File: config.mk
export PLATFORM = ihp-sg13g2
export DESIGN_NAME = multiplier_control
export DESIGN_NICKNAME = d
export VERILOG_FILES = /design/src/rtl/multiplier_pkg.sv /design/src/rtl/mult_iter_counter.sv /design/src/rtl/multiplier_control.sv
export SDC_FILE = /design/constraint.sdc
export NUM_CORES = 1
export LEC_CHECK = 0
export CORE_AREA = 18 18 81 84
export DETAILED_ROUTE_END_ITERATION = 16
export DIE_AREA = 0 0 99 102
export DONT_BUFFER_PORTS = 1
export PLACE_DENSITY = 0.31
export REMOVE_ABC_BUFFERS = 1
export SYNTH_ARGS = -nofsm -noshare
export SYNTH_HDL_FRONTEND = slang
export SYNTH_SLANG_ARGS = --single-unit
File: constraint.sdc
create_clock -name Clk -period 1.6 [get_ports Clk]
set_input_delay 0.32 -clock Clk [delete_from_list [all_inputs] [get_ports Clk]]
set_output_delay 0.32 -clock Clk [all_outputs]
set_load 0.01 [all_outputs]
File: src/rtl/multiplier_pkg.sv
// rtl/multiplier_pkg.sv - shared state encoding and operand width for the shift-add multiplier
package multiplier_pkg;

  localparam int MULT_WIDTH = 8;

  typedef enum logic [2:0] {
    IDLE,
    START,
    ADD,
    SHIFT,
    HALT
  } mult_state_t;

endpackage

File: src/rtl/mult_iter_counter.sv
// rtl/mult_iter_counter.sv - iteration counter with clear, increment and terminal count
module mult_iter_counter #(
  parameter int WIDTH = 8,
  parameter int CNT_W = $clog2(WIDTH)
) (
  input  logic             clk,
  input  logic             resetn,
  input  logic             clr,
  input  logic             inc,
  output logic [CNT_W-1:0] count,
  output logic             tc
);

  always_ff @(posedge clk) begin
    if (!resetn) begin
      count <= '0;
    end else if (clr) begin
      count <= '0;
    end else if (inc) begin
      count <= count + 1'b1;
    end
  end

  assign tc = (count == CNT_W'(WIDTH - 1));

endmodule

File: src/rtl/multiplier_control.sv
// rtl/multiplier_control.sv - sequencer issuing clear/add/sub/shift strobes for one signed multiply per Run press
module multiplier_control
  import multiplier_pkg::*;
#(
  parameter int WIDTH = MULT_WIDTH,
  parameter int CNT_W = $clog2(WIDTH)
) (
  input  logic             Clk,
  input  logic             Reset,
  input  logic             Run,
  input  logic             ClearA_LoadB,
  input  logic             M,
  output logic             Clr_Ld,
  output logic             Clr_XA,
  output logic             Add,
  output logic             Sub,
  output logic             Shift,
  output logic             Busy,
  output logic             Done,
  output logic [CNT_W-1:0] Iter
);

  mult_state_t      state;
  logic [CNT_W-1:0] count;
  logic             last_iter;
  logic             cnt_clr;
  logic             cnt_inc;

  // Counter is zeroed on entering an iteration run and again when leaving HALT,
  // so Iter reads 0 in IDLE and WIDTH-1 while the product is held.
  assign cnt_clr = (state == START) || ((state == HALT) && !Run);
  assign cnt_inc = (state == SHIFT) && !last_iter;

  mult_iter_counter #(
    .WIDTH(WIDTH),
    .CNT_W(CNT_W)
  ) u_iter (
    .clk   (Clk),
    .resetn(Reset),
    .clr   (cnt_clr),
    .inc   (cnt_inc),
    .count (count),
    .tc    (last_iter)
  );

  always_ff @(posedge Clk) begin
    if (!Reset) begin
      state <= IDLE;
    end else begin
      case (state)
        IDLE:    if (Run) state <= START;
        START:   state <= ADD;
        ADD:     state <= SHIFT;
        SHIFT:   state <= last_iter ? HALT : ADD;
        HALT:    if (!Run) state <= IDLE;
        default: state <= IDLE;
      endcase
    end
  end

  // Reset gates every output so an aborted multiply stops strobing the datapath at once.
  assign Clr_Ld = Reset && (state == IDLE) && ClearA_LoadB && !Run;
  assign Clr_XA = Reset && (state == START);
  assign Add    = Reset && (state == ADD) && M && !last_iter;
  assign Sub    = Reset && (state == ADD) && M && last_iter;
  assign Shift  = Reset && (state == SHIFT);
  assign Busy   = Reset && ((state == START) || (state == ADD) || (state == SHIFT));
  assign Done   = Reset && (state == HALT);
  assign Iter   = Reset ? count : '0;

endmodule
File: ihp-sg13g2_excerpts/config.mk
# From ihp-sg13g2/config.mk (excerpt)
# A value set with ?= is a default, which the design's own settings replace.
export DONT_USE_CELLS += \
sg13g2_lgcp_1 \
sg13g2_sighold \
sg13g2_slgcp_1 \
sg13g2_dfrbp_2
export CORE_MARGIN ?= 17.5
export PLACE_DENSITY ?= 0.65
export MIN_ROUTING_LAYER    ?= Metal2
export MAX_ROUTING_LAYER    ?= Metal5
File: ihp-sg13g2_excerpts/tech.lef
# From ihp-sg13g2/lef/sg13g2_tech.lef (excerpt)
LAYER Metal1
  TYPE ROUTING ;
  DIRECTION HORIZONTAL ;
  PITCH 0.42 ;
  WIDTH 0.16 ;
END Metal1
LAYER Metal2
  TYPE ROUTING ;
  DIRECTION VERTICAL ;
  PITCH 0.48 ;
  WIDTH 0.20 ;
END Metal2
LAYER Metal3
  TYPE ROUTING ;
  DIRECTION HORIZONTAL ;
  PITCH 0.42 ;
  WIDTH 0.20 ;
END Metal3
LAYER Metal4
  TYPE ROUTING ;
  DIRECTION VERTICAL ;
  PITCH 0.48 ;
  WIDTH 0.20 ;
END Metal4
LAYER Metal5
  TYPE ROUTING ;
  DIRECTION HORIZONTAL ;
  PITCH 0.42 ;
  WIDTH 0.20 ;
END Metal5
# From ihp-sg13g2/lef/sg13g2_stdcell.lef (excerpt)
SITE CoreSite
  CLASS CORE ;
  SIZE 0.48 BY 3.78 ;
END CoreSite
File: ihp-sg13g2_excerpts/setRC.tcl
# From ihp-sg13g2/setRC.tcl (excerpt)
# Resistance in kohm and capacitance in pF, per um of wire. Final timing uses extracted values instead.
set_layer_rc -layer Metal2 -resistance 2.53519E-03 -capacitance 1.69121E-04
set_layer_rc -layer Metal3 -resistance 1.54329E-03 -capacitance 1.82832E-04
set_layer_rc -layer Metal4 -resistance 6.31424E-04 -capacitance 1.66454E-04
set_layer_rc -layer Metal5 -resistance 6.84051E-04 -capacitance 8.57431E-05
set_wire_rc -signal -resistance 2.07259E-03 -capacitance 1.73072E-04
set_wire_rc -clock -resistance 2.48603E-03 -capacitance 1.44812E-04
File: ihp-sg13g2_excerpts/cells.lib
/* Excerpt of the cell library that the flow read, with its values unchanged. Cells: for some kinds
   of gate, the type with the most total area after synthesis. It also covers part of the worst
   setup path after layout. Some of that path's arcs have their delay table, in full. Everything
   else is left out. */
/* ihp-sg13g2/lib/sg13g2_stdcell_typ_1p20V_25C.lib */
library (sg13g2_stdcell_typ_1p20V_25C) {
  delay_model : table_lookup;
  capacitive_load_unit (1,pf);
  leakage_power_unit : "1pW";
  time_unit : "1ns";
  voltage_unit : "1V";
  input_threshold_pct_fall : 50;
  input_threshold_pct_rise : 50;
  nom_temperature : 25;
  nom_voltage : 1.2;
  output_threshold_pct_fall : 50;
  output_threshold_pct_rise : 50;
  slew_lower_threshold_pct_fall : 20;
  slew_lower_threshold_pct_rise : 20;
  slew_upper_threshold_pct_fall : 80;
  slew_upper_threshold_pct_rise : 80;
  operating_conditions (sg13g2_stdcell_typ_1p20V_25C) {
    process : 1;
    temperature : 25;
    voltage : 1.2;
  }
  lu_table_template (TIMING_DELAY_7x7ds1) {
    variable_1 : input_net_transition;
    variable_2 : total_output_net_capacitance;
  }
  cell (sg13g2_and2_1) {
    area : 9.072;
    cell_leakage_power : 137.61;
    pin (X) {
      direction : "output";
      function : "(A*B)";
    }
    pin (A) {
      direction : "input";
      capacitance : 0.00254256;
    }
    pin (B) {
      direction : "input";
      capacitance : 0.00253612;
    }
  }
  cell (sg13g2_dfrbpq_1) {
    area : 48.9888;
    cell_leakage_power : 510.516;
    pin (Q) {
      direction : "output";
      function : "IQ";
      timing () {
        related_pin : "CLK";
        timing_sense : non_unate;
        timing_type : rising_edge;
        cell_fall (TIMING_DELAY_7x7ds1) {
          index_1 ("0.0186, 0.0966, 0.174, 0.3294, 0.6408, 1.263, 2.5074");
          index_2 ("0.001, 0.0234, 0.039, 0.0648, 0.108, 0.18, 0.3");
          values ( \
            "0.154285, 0.209118, 0.243731, 0.300859, 0.396453, 0.555453, 0.820278", \
            "0.191894, 0.246853, 0.281603, 0.338701, 0.434144, 0.593605, 0.857955", \
            "0.217177, 0.272107, 0.306819, 0.363899, 0.459339, 0.618299, 0.883161", \
            "0.253708, 0.308658, 0.343414, 0.400468, 0.495945, 0.654813, 0.919667", \
            "0.304544, 0.359502, 0.394272, 0.451322, 0.546755, 0.705678, 0.97054", \
            "0.373717, 0.428682, 0.463415, 0.520528, 0.615938, 0.774976, 1.03977", \
            "0.460282, 0.51517, 0.549932, 0.607023, 0.702482, 0.861511, 1.12629" \
          );
        }
      }
    }
    pin (CLK) {
      direction : "input";
      capacitance : 0.00276968;
    }
    pin (D) {
      direction : "input";
      capacitance : 0.00141962;
    }
    pin (RESET_B) {
      direction : "input";
      capacitance : 0.00508666;
    }
    ff (IQ,IQN) {
      clear : "RESET_B'";
      clocked_on : "CLK";
      next_state : "D";
    }
  }
  cell (sg13g2_nand2b_1) {
    area : 9.072;
    cell_leakage_power : 128.618;
    pin (Y) {
      direction : "output";
      function : "!(!A_N*B)";
    }
    pin (A_N) {
      direction : "input";
      capacitance : 0.00224218;
    }
    pin (B) {
      direction : "input";
      capacitance : 0.00302537;
    }
  }
  cell (sg13g2_nand4_1) {
    area : 10.8864;
    pin (Y) {
      direction : "output";
      function : "!(A*B*C*D)";
      timing () {
        related_pin : "D";
        timing_sense : negative_unate;
        timing_type : combinational;
        cell_fall (TIMING_DELAY_7x7ds1) {
          index_1 ("0.0186, 0.0966, 0.174, 0.3294, 0.6408, 1.263, 2.5074");
          index_2 ("0.001, 0.0234, 0.039, 0.0648, 0.108, 0.18, 0.3");
          values ( \
            "0.0829563, 0.26089, 0.383439, 0.585524, 0.924268, 1.4886, 2.429", \
            "0.108794, 0.289985, 0.412895, 0.615797, 0.954387, 1.51909, 2.45905", \
            "0.1265, 0.313436, 0.436884, 0.639755, 0.978807, 1.54337, 2.48389", \
            "0.15249, 0.354015, 0.480567, 0.684932, 1.02435, 1.58912, 2.53059", \
            "0.187634, 0.422377, 0.557601, 0.77073, 1.11463, 1.68012, 2.62139", \
            "0.228723, 0.531543, 0.685669, 0.918641, 1.28188, 1.86062, 2.80524", \
            "0.284925, 0.693449, 0.885356, 1.15815, 1.56272, 2.18255, 3.1595" \
          );
        }
      }
    }
    pin (A) {
      direction : "input";
      capacitance : 0.00287103;
    }
    pin (B) {
      direction : "input";
      capacitance : 0.00301034;
    }
    pin (C) {
      direction : "input";
      capacitance : 0.00302907;
    }
    pin (D) {
      direction : "input";
      capacitance : 0.00299934;
    }
  }
  cell (sg13g2_nor2_1) {
    area : 7.2576;
    pin (Y) {
      direction : "output";
      function : "!(A+B)";
      timing () {
        related_pin : "A";
        timing_sense : negative_unate;
        timing_type : combinational;
        cell_rise (TIMING_DELAY_7x7ds1) {
          index_1 ("0.0186, 0.0966, 0.174, 0.3294, 0.6408, 1.263, 2.5074");
          index_2 ("0.001, 0.0234, 0.039, 0.0648, 0.108, 0.18, 0.3");
          values ( \
            "0.0419479, 0.172917, 0.262696, 0.410879, 0.65908, 1.07259, 1.76256", \
            "0.0656106, 0.20404, 0.294121, 0.442904, 0.691418, 1.10509, 1.79543", \
            "0.078468, 0.231196, 0.322426, 0.471306, 0.720053, 1.13415, 1.82326", \
            "0.0942048, 0.278964, 0.376611, 0.528871, 0.778382, 1.19248, 1.88214", \
            "0.113173, 0.354733, 0.468592, 0.635964, 0.89528, 1.31255, 2.0027", \
            "0.138483, 0.462657, 0.607311, 0.806095, 1.09842, 1.54006, 2.23976", \
            "0.171975, 0.607649, 0.801928, 1.06065, 1.41535, 1.92632, 2.68189" \
          );
        }
      }
    }
    pin (A) {
      direction : "input";
      capacitance : 0.00304068;
    }
    pin (B) {
      direction : "input";
      capacitance : 0.00291906;
    }
  }
  cell (sg13g2_nor2b_1) {
    area : 9.072;
    cell_leakage_power : 130.258;
    pin (Y) {
      direction : "output";
      function : "!(A+!B_N)";
    }
    pin (A) {
      direction : "input";
      capacitance : 0.00292348;
    }
    pin (B_N) {
      direction : "input";
      capacitance : 0.00226593;
    }
  }
}
# Cells and area after synthesis, for the excerpt's cell types
synth_cells_by_type:
  columns: ["cell", "n", "area_um2"]
  rows:
  - ["dfrbpq_1", 6, 293.9]
  - ["nor2b_1", 5, 45.4]
  - ["nor2_1", 6, 43.5]
  - ["and2_1", 4, 36.3]
  - ["nand2b_1", 3, 27.2]
  - ["nand4_1", 2, 21.8]
  - ["other types (12)", 21, 203.2]
  - ["total", 47, 671.3]

# Worst setup path after layout, arc by arc
# With extracted wires. A load is pins plus wire; the timer also models wire resistance, so a delay can differ from the table's value at that load.
layout_launch:
  path_type: "register -> output"
  launch_clock_arrival_ns: 0.1445
layout_arcs:
  columns: ["cell", "pins", "edge_in_out", "input_wire_delay_ns", "input_slew_ns", "fanout", "load_pF", "cell_delay_ns", "out_arrival_ns"]
  rows:
  - ["dfrbpq_1", "CLK to Q", "rise to fall", 0.0000, 0.0436, 7, 0.0303, 0.2363, 0.3808]
  - ["nor2_1", "A to Y", "fall to rise", 0.0003, 0.0984, 1, 0.0073, 0.1046, 0.4858]
  - ["nand4_1", "D to Y", "rise to fall", 0.0001, 0.0876, 2, 0.0088, 0.1690, 0.6549]
  - ["nor2_1", "B to Y", "fall to rise", 0.0001, 0.1402, 1, 0.0144, 0.1587, 0.8136]
layout_capture:
  t_arrival_ns: 0.8138
  required_ns: 1.2800
  setup_slack_ns: 0.4662

==> run_results.csv <==
group,metric,value,unit
route,route.detailed.drc,0,
route,dr.pass1.iters,4,
synthesis,yosysUniqueCellTypes,18,
global_routing,grt_start_max_net_pins,9,
hold_path,hold_path_class,"in -> reg",
global_routing,grt_pass1_wl,2330,um
floorplan,taps,0,
global_routing,grt_overflow_total,0,
synthesis,ys_ff_latch,6,
floorplan,die_h,102,um
worst_setup_path,worst-setup-path-type,"reg -> out",
power_and_ir_drop,p_leak,0.202,uW
clocking,clock-root-buffer,"buf_2",
timing,finalCritPeriodShare,70.9,%
outcome,outcome,"finished, final reports clean",
timing,worst_pin_slew,0.312,ns
timing,setup_viol,0,
worst_setup_path,cpMostUsedCell,"nor2_1",
floorplan,rows,17,
floorplan,die_width,99,um
route,via_per_inst,5.82,
power_and_ir_drop,p_per_area,418,nW/um2
placement,port-buffer-count,0,
route,final_antenna_net_count,0,
clocking,clk_pin_slew_worst_paths,0.04,ns
final_layout,syn2layout_area_growth,9.46,%
power_and_ir_drop,vdd_drop_max,1310,uV
timing,setup_tns,0,ns
clocking,insertion_delay,0.14,ns
worst_setup_path,crit_fanout,7,
timing,drv_fanout,0,
worst_setup_path,critPathArrivalTime,0.81,ns
clocking,clockBufferDepth,2,
global_routing,grt_pass1_vias,329,
route,vias,320,
timing,report.final.slew_viol_count,0,
clocking,cts_resized,0,
timing,finalCriticalPeriod,1.13,ns
worst_setup_path,crit_slowest_cell,"dfrbpq_1",
clocking,htreeDepth,1,
clocking,cts_buffers,3,
final_layout,drive_gt1_share,7.27,%
timing,whs,0.295,ns
placement,gp_congestion,0.514,
timing,fmax,882,MHz
global_routing,grt_antenna_before_repair,0,
final_layout,utilization,18.3,%
clocking,cts_tree,"built",
synthesis,syn_area_per_cell,14.3,um2
worst_setup_path,start_kind,"flop",
worst_setup_path,path_cells,"nor2_1 -> nand4_1 -> nor2_1",
floorplan,ios,15,
power_and_ir_drop,totalPowerFinal,307,uW
timing,relSlewSlack,87.6,%
final_layout,layout.nets,62,
synthesis,yosys_warnings,1,
synthesis,syn_inst,47,
placement,hpwl,1210,um
final_layout,antenna_cells,0,
timing,finalHoldViolCount,0,
job,drv_cap,0,
floorplan,die_area,10100,um2
timing,grt_setup_unrepaired,"no",
floorplan,coreArea,4010,um2
route,drtIter0Drc,12,
clocking,postCtsSetupRepairBufs,0,
synthesis,syn_area,671,um2
timing,fin_skew,0.00315,ns
synthesis,ys_seq_area_share,43.8,%
clocking,hold_buffers,0,
route,wire_per_inst,27.2,um
worst_setup_path,required,1.28,ns
global_routing,grtUsageTotal,2.35,%
route,wirelength,1500,um
floorplan,start_util,16.7,%
worst_setup_path,crit_path_end_kind,"output pin",
worst_setup_path,slowest_delay,0.24,ns
clocking,numClockSinks,6,
-- per-layer routing --
metal	wire [um]	track usage (%)	share of wire, %
Metal5	0	0	0
Metal3	861	4.65	58
Metal4	13	0	0.87
Metal2	620	4.70	41
-- critical path: cells and delay by family, from the launching register on --
family	cells	cell delay (ns)
AND/OR/NAND/NOR	3	0.43
flip-flops	1	0.24
-- cell families (layout without fill, tap and decap cells) --
group | Yosys count | count (layout) | share of synthesized area [%]
and+or+nand+nor | 32 | 32 | 44.6
DFF | 6 | 6 | 43.8
AOI/OAI and AO/OA | 4 | 4 | 7.30
buffers and inverters | 4 | 7 | 3.24
other | 1 | 6 | 1.08
-- synthesized netlist by cell type (all sizes together) --
library cell | number | area [um2]
a221oi | 1 | 14.5
nand2b | 3 | 27.2
and3 | 2 | 25.4
o21ai | 1 | 9.07
nor2b | 6 | 58.1
dfrbpq | 6 | 294
tiehi | 1 | 7.26
nand2 | 1 | 7.26
and2 | 4 | 36.3
nand3b | 1 | 12.7
a21o | 2 | 25.4
nand4 | 2 | 21.8
nand3 | 2 | 18.1
nor2 | 6 | 43.5
inv | 4 | 21.8
nor3 | 3 | 27.2
nor4 | 2 | 21.8
-- state kept, by name (all words and copies together), names as in the netlist --
register,count
state,3
u_iter.count,3
-- power breakdown --
group / switching [uW] / internal, uW
sequential: 4.92 / 208
clock: 35.8 / 36.9
combinational: 13.3 / 7.83
-- layout by cell type (no fill, tap or decap), drive strengths merged --
cell type / netlist / final
nor2: 6 / 6
dfrbpq: 6 / 6
tiehi: 1 / 6
nor2b: 6 / 6
and2: 4 / 4
inv: 4 / 4
nor3: 3 / 3
nand2b: 3 / 3
buf: 0 / 3
nand4: 2 / 2
nand3: 2 / 2
nor4: 2 / 2
a21o: 2 / 2
and3: 2 / 2
nand3b: 1 / 1
a221oi: 1 / 1
nand2: 1 / 1
o21ai: 1 / 1
-- worst paths after layout --
check / end / startpoint / cells after the start / slack [ns]
worst max-delay path: Sub / state[2] / 3 / 0.47
worst min-delay path: state[2] / Run / 1 / 0.30
worst max register to register: u_iter.count[0] / state[0] / 3 / 0.68
worst min register to register: state[0] / state[2] / 1 / 0.37
-- area by class of cell --
class	instances	area, um2
Sequential cell	6	294
Clock buffer	3	27.2
Tie cell	6	43.5
Multi-Input combinational cell	36	348
Fill cell	307	3270
Inverter	4	21.8
-- stage by stage --
stage | worst slack [ns] | instance area (um2) | instances
6_report | 0.466 | 735 | 55
5_1_grt | 0.352 | 735 | 55
4_1_cts | 0.458 | 735 | 55
3_5_place_dp | 0.593 | 708 | 52
3_3_place_gp | 0.610 | 708 | 52
2_1_floorplan | 0.687 | 708 | 52
No activity file was read; power rests on OpenSTA's default activity.
